--- src/rtl/mem_arbiter.sv ---
// Sequences a single-ported memory between instruction fetch and the data stage.
// Define ARB_ALIGN_CHK_EN to reject odd-address requests with an err pulse instead of accessing memory.
module mem_arbiter #(
  parameter int unsigned MEM_LAT = 2
) (
  input  logic        clk,
  input  logic        rst,
  input  logic        if_req,
  input  logic [15:0] if_addr,
  output logic [15:0] if_rdata,
  output logic        if_done,
  output logic        if_stall,
  input  logic        dm_req,
  input  logic        dm_wr,
  input  logic [15:0] dm_addr,
  input  logic [15:0] dm_wdata,
  output logic [15:0] dm_rdata,
  output logic        dm_done,
  output logic        dm_stall,
  output logic        mem_en,
  output logic        mem_wr,
  output logic [15:0] mem_addr,
  output logic [15:0] mem_wdata,
  input  logic [15:0] mem_rdata,
  output logic        err
);

  typedef enum logic [1:0] {IDLE, ACCESS, WAIT, DONE} stateT;
  typedef enum logic {FETCH, DATA} ownerT;

  localparam logic [3:0] LAT_CNT = 4'(MEM_LAT);

  stateT       state;
  ownerT       owner;
  logic [3:0]  counter;
  logic        anyReq;
  logic [15:0] grantAddr;
  logic        misaligned;

  // Data stage has fixed priority over fetch whenever both are asking.
  assign anyReq    = dm_req | if_req;
  assign grantAddr = dm_req ? dm_addr : if_addr;
  assign if_stall  = if_req & ~if_done;
  assign dm_stall  = dm_req & ~dm_done;

`ifdef ARB_ALIGN_CHK_EN
  logic errQ;
  assign misaligned = grantAddr[0];
  assign err        = errQ;
`else
  assign misaligned = 1'b0;
  assign err        = 1'b0;
`endif

  always_ff @(posedge clk) begin
    if (rst) begin
      state     <= IDLE;
      owner     <= FETCH;
      counter   <= '0;
      mem_en    <= 1'b0;
      mem_wr    <= 1'b0;
      mem_addr  <= '0;
      mem_wdata <= '0;
      if_rdata  <= '0;
      dm_rdata  <= '0;
      if_done   <= 1'b0;
      dm_done   <= 1'b0;
`ifdef ARB_ALIGN_CHK_EN
      errQ      <= 1'b0;
`endif
    end else begin
      mem_en  <= 1'b0;
      if_done <= 1'b0;
      dm_done <= 1'b0;
`ifdef ARB_ALIGN_CHK_EN
      errQ    <= 1'b0;
`endif
      case (state)
        IDLE: begin
          if (anyReq) begin
            owner     <= dm_req ? DATA : FETCH;
            mem_addr  <= grantAddr;
            mem_wr    <= dm_req & dm_wr;
            mem_wdata <= dm_req ? dm_wdata : '0;
            // A rejected access skips memory and completes straight through DONE.
            if (misaligned) begin
              state   <= DONE;
              if_done <= ~dm_req;
              dm_done <= dm_req;
`ifdef ARB_ALIGN_CHK_EN
              errQ    <= 1'b1;
`endif
            end else begin
              state   <= ACCESS;
              mem_en  <= 1'b1;
              counter <= LAT_CNT;
            end
          end
        end
        ACCESS, WAIT: begin
          counter <= counter - 4'd1;
          if (counter == 4'd1) begin
            state <= DONE;
            if (owner == DATA) begin
              dm_done <= 1'b1;
              if (!mem_wr) dm_rdata <= mem_rdata;
            end else begin
              if_done  <= 1'b1;
              if_rdata <= mem_rdata;
            end
          end else begin
            state <= WAIT;
          end
        end
        DONE:    state <= IDLE;
        default: state <= IDLE;
      endcase
    end
  end

endmodule
--- config.mk ---
export PLATFORM = ihp-sg13g2
export DESIGN_NAME = mem_arbiter
export DESIGN_NICKNAME = d
export VERILOG_FILES = /design/src/rtl/mem_arbiter.sv
export SDC_FILE = /design/constraint.sdc
export NUM_CORES = 1
export LEC_CHECK = 0
export BUFFER_PORTS_ARGS = -buffer_cell sg13g2_buf_2
export CAP_MARGIN = 15
export CELL_PAD_IN_SITES_DETAIL_PLACEMENT = 1
export CELL_PAD_IN_SITES_GLOBAL_PLACEMENT = 2
export CORE_UTILIZATION = 32
export CTS_BUF_LIST = sg13g2_buf_2 sg13g2_buf_4 sg13g2_buf_8
export DETAILED_ROUTE_END_ITERATION = 8
export PLACE_DENSITY = 0.88
export SETUP_SLACK_MARGIN = 0.3
export SYNTH_ARGS = -nofsm -noshare
export SYNTH_HDL_FRONTEND = slang
export SYNTH_SLANG_ARGS = --single-unit
--- constraint.sdc ---
create_clock -name clk -period 1.3 [get_ports clk]
set_input_delay 0 -clock clk [delete_from_list [all_inputs] [get_ports clk]]
set_output_delay 0 -clock clk [all_outputs]
set_load 0.02 [all_outputs]
-- Word-level counts from Yosys, hierarchy flattened
Cells that the tools add are included.
- $add $sub $neg: 1
- equal/unequal tests: 5
- multiplexer cells: 11
- bitwise logic cells: 11
- reductions and logical operators: 9
- operator list (operator ; number):
    $mux W16 ; 2
    $pmux W4 S2 ; 1
    $not A1 Y1 ; 7
    $pmux W2 S3 ; 1
    $mux W1 ; 5
    $eq A2 B2 Y1 const B ; 2
    $eq A4 B1 Y1 const B ; 1
    $mux W4 ; 1
    $reduce_and A2 Y1 ; 2
    $reduce_and A4 Y1 ; 1
    $reduce_or A2 Y1 ; 2
    $sub A4 B1 Y4 const B ; 1
    $and A1 B1 Y1 ; 3
    $reduce_and A3 Y1 ; 1
    $reduce_or A3 Y1 ; 1
    $eq A2 B1 Y1 const B ; 1
    $logic_not A2 Y1 ; 1
    $mux W2 ; 1
    $ne A2 B2 Y1 const B ; 1
    $reduce_bool A2 Y1 ; 1
    $or A1 B1 Y1 ; 1
- flip-flop bits (word level): 75
- input port bits: 69
- output and inout port bits: 71
- word-level logic and storage cells: 48

-- Depth between registers and ports, before layout
Gate-level depths: netlist (run 1).
- depth in word-level cells: 4
- depth in mapped cells: 6
- depth with buffers taken out: 4

-- Least setup slack after synthesis (run 1)
OpenSTA, ideal clock, no wires.
- path type: register to register
- from: register state[1]
- to: register dm_rdata[10]
- library setup time: 128 ps
- arrival time: 921 ps
- slack: 251 ps
- stages on the path, launching flop included: 7
- period minus slack after synthesis: 1049 ps
- cells stage by stage: dfrbpq_1 -> xor2_1 -> and4_1 -> buf_8 -> buf_16 -> nand2_2 -> a21oi_2
- cells in the longest elaborated chain, start to end: 3
- elaborated cells on any way between the ends: 4
- ends and longest elaborated chain (element ; line ; text):
    start, declared ; 33 ; stateT state;
    start signal, assigned ; 57 ; state <= IDLE;
    start signal, assigned ; 87 ; state <= DONE;
    start signal, assigned ; 94 ; state <= ACCESS;
    $eq A2 B1 Y1 or $eq A2 B2 Y1 (tied branches) ; 78 ; case (state)
    $reduce_or A2 Y1 (*) ; 78 ;
    $reduce_and A4 Y1 (no source line) (*) ; n/a ;
    end signal, assigned ; 106 ; if (!mem_wr) dm_rdata <= mem_rdata;
    end, declared ; 17 ; output logic [15:0] dm_rdata,
Every way passes the cells marked *; elsewhere a longest branch is shown, timed or not.
A chain may end at the register's enable or synchronous reset.

-- Final worst setup path (run 1)
- from: register state[1]
- to: register dm_rdata[4]
The elaborated chain is that of the path after synthesis.

==> flow_summary.ini, run 1 <==
[power]
pwr-share-seq = 0.547
swShare = 0.216
p_int_uw = 5120
clkPwrFrac = 0.271
p_comb_frac = 0.181
switchingPower_uw = 1410
ir_worst_vdd_mv = 10.1
leakagePower_uw = 0.557
power_density_nw_per_um2 = 649

[sta]
max_clock_freq_mhz = 940
slew_headroom = 0.901
rsz0062_at_grt = yes
tightest_slew_ps = 248
setup_viol = 0
fin_crit_sh = 0.818
skew_ps = 5.67
fin_crit_ps = 1060
final.setup.tns_ps = 0
finalHoldViolCount = 0
drv_fanout = 1
drv_slew = 0

[synthesis]
synth_cell_types = 27
yosys_warnings = 1
synth_top_cell_by_area = dfrbpq_1
synth_top_area_share = 0.597
avgSynthCellArea_sq_um = 17.3
synth_seq_area_share = 0.597
syn_area_sq_um = 6160
ys_top_cells_by_area = dfrbpq_1 (60%), nand2_1 (11%), a21oi_1 (5.7%), o21ai_1 (5.0%), nor2b_1 (2.9%)
netlist_instances = 356
synth_seq_cells = 75

[drt]
drtPass1Iterations = 4
drtIter0Drc = 135
final_antenna_net_count = 0
vias_per_cell = 4.70
wl_mm = 17.3
via_count = 3282
post-route-drc-count = 0
wl_per_cell_um = 24.8

[hold_path]
hold_class = in2reg

[finish]
final_cell_area_sq_um = 10000
multi_input_area_sq_um = 2240
nets = 755
syn2layout_area_growth_pct = 63.2
ff_latch_area_sq_um = 3680
antennaDiodeCount = 0
layout-drive-gt1-share = 0.358
n_fill_cell = 1272
final_cell_count_no_fill = 699

[clock_tree]
clockRootBuffer = buf_4
clk_pin_slew_worst_paths_ps = 30
insertion_delay_ps = 340
ctsHtreeMaxLevel = 4
cts_tree = done
cts.sinks = 75
clock_path_buffers = 2
cts_buffers = 17

[floorplanning]
coreArea_sq_um = 18800
taps = 0
die-width_um = 174
die_area_sq_um = 30200
initial_utilization = 0.327
rows = 36
pin_count = 140
die_h_um = 174

[setup_path]
start_kind = register
setup.worst_path.end_class = register
arrival_ps = 1260
critical_path_class = reg2reg
crit_fanout = 4
required_ps = 1500

[place]
numPortBuffers = 138
dp_hpwl_mm = 12.2
dp.cells = 577
post_dp_cell_area_sq_um = 7920
place_congestion = 0.562

[outcome]
run_status = finished, violations left
violations = max-fanout violations

[grt]
grt_max_degree = 17
grt_pass1_wl_mm = 26.1
antenna_found_initial = 0
grt_pass1_vias = 3628
grt_usage = 0.0774
grt_overflow_total = 0

[flow_run]
maxCapViolCount = 0
## metrics by stage
stage / util / hold WS, ps / power, uW / setup WS (ps)
after floorplan: - / 96.5 / 4080 / 300
after global placement: 0.421 / 174 / 4420 / 173
after detailed placement: 0.421 / 178 / 4460 / 126
after CTS: 0.520 / -161 / 6450 / 268
after global routing: 0.534 / 6.79 / 6790 / 147
final: 0.534 / 5.86 / 6520 / 236
## routing by layer
metal   global-route usage  share of wire  routed length [um]  vias up
Metal4            0.000747         0.0061                 106        0
Metal2               0.203           0.57                9940     1453
Metal3               0.116           0.42                7300       18
Metal1                   -              -                   -     1811
Metal5                   0              0                   0        -
## repair_timing
item | in CTS | in global routing
endpoints found under the hold margin | 67 | 2
endpoints found under the setup margin | 58 | 60
setup buffers | 12 | 11
hold buffers | 66 | 1
gates resized for setup | 37 | 26
pin swaps | 24 | 9
## state kept, by name, summed over array words and instances (netlist names)
name / flops
state: 2
dm_done: 1
mem_wdata: 16
counter: 4
mem_addr: 16
if_done: 1
if_rdata: 16
mem_en: 1
dm_rdata: 16
mem_wr: 1
owner: 1
## Yosys cell counts (all sizes together)
master / count
nor2b: 20
a21oi: 50
nand4: 2
and2: 2
nand3: 3
dfrbpq: 75
nor3: 4
inv: 21
and3: 2
nor4: 3
buf: 24
nor2: 6
o21ai: 34
xor2: 1
tiehi: 1
or2: 2
nand2b: 1
xnor2: 2
and4: 1
nand2: 101
tielo: 1
## cells in the final DEF (no fill, tap or decap), types with 2 or more instances in the layout
master and instances:
a21oi_1 26, a21oi_2 24, and2_1 2, buf_1 32
buf_2 159, buf_4 4, buf_8 26, dfrbpq_1 73
dfrbpq_2 2, dlygate4sd3_1 67, inv_1 26, nand2_1 73
nand2_2 28, nand3_1 3, nand4_1 2, nor2_1 5
nor2b_1 19, nor3_1 3, nor4_2 2, o21ai_1 34
or2_1 2, tiehi 75, xnor2_1 2
## power groups by stage
| stage | logic (uW) | clock network (uW) | registers, uW |
|---|---|---|---|
| final | 1180 | 1770 | 3570 |
| after global routing | 1290 | 1910 | 3590 |
| after CTS | 1080 | 1800 | 3570 |
| after detailed placement | 857 | 0 | 3600 |
| after global placement | 835 | 0 | 3590 |
| after floorplan | 399 | 0 | 3690 |
## layout make-up
class | count | area share
Inverter | 21 | 0.0114
Sequential cell | 75 | 0.366
Clock inverter | 5 | 0.00271
Clock buffer | 27 | 0.0480
Multi-Input combinational cell | 234 | 0.223
Timing Repair Buffer | 261 | 0.294
Tie cell | 76 | 0.0549
## path summary, 6_finish.rpt
| kind | startpoint | end | cells after the start | slack (ps) |
|---|---|---|---|---|
| worst max-delay path | state[1] | dm_rdata[4] | 6 | 240 |
| worst min-delay path | dm_req | counter[0] | 4 | 6 |
| worst max register to register | state[1] | dm_rdata[4] | 6 | 240 |
| worst min register to register | mem_addr[4] | mem_addr[4] | 2 | 280 |
## logic make-up (layout without fill, tap and decap cells)
| logic type | count (synthesis) | count (layout) | share of synthesized area |
|---|---|---|---|
| simple gates | 147 | 147 | 0.194 |
| compound gates | 84 | 84 | 0.133 |
| flops | 75 | 75 | 0.597 |
| other cells | 2 | 76 | 0.00236 |
| buf+inv | 45 | 314 | 0.0660 |
| xor+xnor | 3 | 3 | 0.00707 |
## critical path: stages (launching register included)
cell and delay [ps]:
dfrbpq_2 200, xor2_1 170, buf_1 110, and4_2 220, buf_8 110, nand2_1 50, a21oi_1 70
(Power assumes the default switching activity.)
==> inputs of run 2 (changes only) <==
==> constraint.sdc (replaced) <==
create_clock -name clk -period 1.05 [get_ports clk]
set_input_delay 0 -clock clk [delete_from_list [all_inputs] [get_ports clk]]
set_output_delay 0 -clock clk [all_outputs]
set_load 0.02 [all_outputs]
==> flow_summary.ini, run 2 (synthesis results as in run 1) <==
[outcome]
run_status = finished, violations left
violations = max-fanout violations

[setup_path]
path_buf_inv = 2
crit_fanout = 8
max_stage_delay_ps = 190
worstPathCellList = xor2_1, buf_1, and3_2, buf_8, nand2_2, a21oi_1
setup.worst_path.end_class = register
start_kind = register
required_ps = 1250
critical_path_class = reg2reg
arrival_ps = 1220
critical-path-slowest-cell = dfrbpq_2
critPathTopFamily = buffers and inverters

[sta]
slew_headroom = 0.907
max_clock_freq_mhz = 977
fin_crit_sh = 0.974
final.setup.tns_ps = 0
drv_fanout = 1
timing.hold.ws_ps = 26.1
skew_ps = 3.32
finalHoldViolCount = 0
setup_viol = 0
setup_slack_ps = 27.0
drv_slew = 0
rsz0062_at_grt = yes
fin_crit_ps = 1020
tightest_slew_ps = 233

[finish]
final_cell_count_no_fill = 695
layout-drive-gt1-share = 0.409
nets = 761
syn2layout_area_growth_pct = 68.5
antennaDiodeCount = 0
final_core_util = 0.552
final_cell_mix = buf_2 (150), tiehi (75), dfrbpq_1 (69), dlygate4sd3_1 (67), nand2_1 (60)
final_common_cell = buf_2

[hold_path]
hold_class = in2reg

[drt]
wl_per_cell_um = 25.6
final_antenna_net_count = 0
drtPass1Iterations = 4
drtIter0Drc = 156
wl_mm = 17.8
vias_per_cell = 4.87
via_count = 3386
post-route-drc-count = 0

[floorplanning]
initial_utilization = 0.327
rows = 36
pin_count = 140
die-width_um = 174
taps = 0
coreArea_sq_um = 18800
die_h_um = 174
die_area_sq_um = 30200

[clock_tree]
cts_tree = done
clockRootBuffer = buf_4
clk_pin_slew_worst_paths_ps = 30
cts.sinks = 75
cts_buffers = 17
clock_path_buffers = 2
insertion_delay_ps = 340
ctsHtreeMaxLevel = 4

[place]
numPortBuffers = 138
dp_hpwl_mm = 12.0
preCtsSetupSlack_ps = -17.1
place_congestion = 0.545
dp.cells = 586

[grt]
grt_usage = 0.0785
antenna_found_initial = 0
grt_pass1_vias = 3728
grt_pass1_wl_mm = 26.6
grt_max_degree = 17
grt_overflow_total = 0

[power]
ir_worst_vdd_mv = 20.0
leakagePower_uw = 0.544
power_density_nw_per_um2 = 777

[flow_run]
maxCapViolCount = 0
run 2: final cells by class:
class                   count  area (sq um)
flip-flops and latches     75          3690
repair buffers            267          3270
clock buffers              17           392
clock inverters             5          27.2
tie cells                  76           552
inverters                  21           116
multi-input cells         234          2340
fillers                  1256          8430
run 2: what timing repair did:
item	in CTS	in global routing
endpoints found under the hold margin	68	0
gates resized for setup	53	48
pin swaps	15	37
endpoints found under the setup margin	75	76
setup buffers	13	7
hold buffers	67	0
run 2: where the power goes:
group	internal [uW]	switching (uW)
registers	4290	124
clock network	1160	773
logic	886	824
total	6340	1720
run 2: layer usage:
metal   wire length, um  global-route usage  vias up
Metal5                0                   0        -
Metal4              300             0.00224        0
Metal3             7150               0.112       38
Metal2            10400               0.212     1532
Metal1                -                   -     1816
run 2: worst paths after layout:
path,from,to,depth (start not counted),slack (ps)
max,state[1],if_rdata[5],6,30
min,rst,if_rdata[10],3,30
max reg2reg,state[1],if_rdata[5],6,30
min reg2reg,mem_wdata[14],mem_wdata[14],2,280
run 2: stage by stage:
step / instance area, sq um / power, uW
floorplan: 6830 / 5110
global placement: 8120 / 5560
detailed placement: 8120 / 5600
CTS: 10000 / 7900
global route: 10400 / 8410
finish: 10400 / 8060
run 2: tightest hold or removal path, cell delays in order:
cell and delay (ps):
buf_2 80, buf_1 190, a21oi_2 50
==> inputs of run 3 (changes only) <==
--- a/config.mk
+++ b/config.mk
@@ -7,12 +7,10 @@
 export LEC_CHECK = 0
 export BUFFER_PORTS_ARGS = -buffer_cell sg13g2_buf_2
 export CAP_MARGIN = 15
-export CELL_PAD_IN_SITES_DETAIL_PLACEMENT = 1
-export CELL_PAD_IN_SITES_GLOBAL_PLACEMENT = 2
-export CORE_UTILIZATION = 32
+export CORE_UTILIZATION = 40
 export CTS_BUF_LIST = sg13g2_buf_2 sg13g2_buf_4 sg13g2_buf_8
 export DETAILED_ROUTE_END_ITERATION = 8
-export PLACE_DENSITY = 0.88
+export PLACE_DENSITY = 0.73
 export SETUP_SLACK_MARGIN = 0.3
 export SYNTH_ARGS = -nofsm -noshare
 export SYNTH_HDL_FRONTEND = slang
==> flow_summary.ini, run 3 (synthesis results as in run 1) <==
[floorplanning]
taps = 0
die-width_um = 159
initial_utilization = 0.413
coreArea_sq_um = 14900
die_area_sq_um = 25300
die_h_um = 159
rows = 32
pin_count = 140

[drt]
post-route-drc-count = 0
vias_per_cell = 4.88
routed-wl-metal4_um = 402
drtPass1Iterations = 4
final_antenna_net_count = 0
top_layer = Metal4
wl_per_cell_um = 23.1
metal2_length_mm = 8.84
drtIter0Drc = 138
wl_mm = 16.0
via_count = 3377
wl_metal3_mm = 6.76

[power]
pwr-share-seq = 0.562
clkPwrFrac = 0.243
power_density_nw_per_um2 = 775
p_int_uw = 6200
p_comb_frac = 0.195
p_total_uw = 7860
leakagePower_uw = 0.379
swShare = 0.211
ir_worst_vdd_mv = 12.7
switchingPower_uw = 1660

[sta]
slew_headroom = 0.902
tightest_slew_ps = 246
drv_slew = 0
skew_ps = 3.39
max_clock_freq_mhz = 994
rsz0062_at_grt = yes
finalHoldViolCount = 0
setup_viol = 0
drv_fanout = 1
fin_crit_ps = 1010
fin_crit_sh = 0.959
final.setup.tns_ps = 0

[setup_path]
arrival_ps = 1210
worstPathCellList = nor3_2, and4_2, buf_8, nand2_2, a21oi_2
critical-path-slowest-cell = and4_2
max_stage_delay_ps = 260
critical_path_class = reg2reg
setup.worst_path.end_class = register
crit_fanout = 7
start_kind = register
required_ps = 1250
r2r_cells = 5

[grt]
grt_pass1_vias = 3625
grt_overflow_total = 0
grt_pass1_wl_mm = 24.5
grt_max_degree = 17
antenna_found_initial = 0
grt_usage = 0.0840

[finish]
layout-drive-gt1-share = 0.410
antennaDiodeCount = 0
final_cell_mix = buf_2 (157), tiehi (75), dfrbpq_1 (72), dlygate4sd3_1 (67), nand2_2 (54)
n_fill_cell = 719
ff_latch_area_sq_um = 3680
nets = 758
final_common_cell = buf_2
multi_input_area_sq_um = 2370
syn2layout_area_growth_pct = 64.7

[place]
dp_hpwl_mm = 10.9
place_congestion = 0.570
numPortBuffers = 138

[clock_tree]
clockRootBuffer = buf_4
cts_buffers = 17
cts.sinks = 75
cts_tree = done
insertion_delay_ps = 330
clock_path_buffers = 2
clk_pin_slew_worst_paths_ps = 30
ctsHtreeMaxLevel = 4

[outcome]
violations = max-fanout violations
run_status = finished, violations left

[hold_path]
hold_depth = 3
hold_class = in2reg

[flow_run]
maxCapViolCount = 0
[run 3: stage by stage]
step                cells  hold slack [ps]  instance area (sq um)  utilization  setup slack (ps)
finish                692             22.7                  10100        0.680              43.5
global route          692             30.7                  10100        0.680             -22.6
CTS                   685             3.97                   9900        0.664              52.6
detailed placement    582              179                   8010        0.537             -85.1
global placement      582              174                   8010        0.537             -60.7
floorplan             430             96.5                   6830            -              52.7
[run 3: worst max-delay path, delay by kind of cell, from the launching register on]
family / cells / cell delay (ps)
AOI/OAI and AO/OA: 1 / 70
buffers and inverters: 1 / 110
and+or+nand+nor: 3 / 480
DFF: 1 / 230
[run 3: final timing paths]
check / from / end / slack (ps)
max: counter[1] / dm_rdata[8] / 40
min: rst / if_rdata[5] / 20
max reg2reg: counter[1] / dm_rdata[8] / 40
min reg2reg: mem_addr[8] / mem_addr[8] / 280
[run 3: final cells by class]
class,count,share of cell area
Clock buffer,17,0.0386
Clock inverter,5,0.00268
Inverter,21,0.0113
Multi-Input combinational cell,234,0.234
Sequential cell,75,0.363
Tie cell,76,0.0544
Timing Repair Buffer,264,0.297
[run 3: timing repair]
item | 4_1_cts | 5_1_grt
hold buffers | 67 | 0
setup endpoints to repair | 74 | 76
endpoints found under the hold margin | 68 | 0
pin swaps | 25 | 43
resized for setup | 58 | 41
setup buffers | 14 | 7
[run 3: per-layer routing]
layer   global-route usage  vias to the layer above
Metal1                   -                     1808
Metal2               0.214                     1495
Metal3               0.130                       74
Metal4             0.00249                        0
Metal5                   0                        -
[run 3: power groups by stage]
| stage | Clock (uW) | Sequential, uW | Combinational (uW) |
|---|---|---|---|
| floorplan | 0 | 4560 | 549 |
| global placement | 0 | 4440 | 1030 |
| detailed placement | 0 | 4450 | 1060 |
| CTS | 1950 | 4410 | 1380 |
| global route | 2060 | 4450 | 1660 |
| finish | 1910 | 4420 | 1530 |
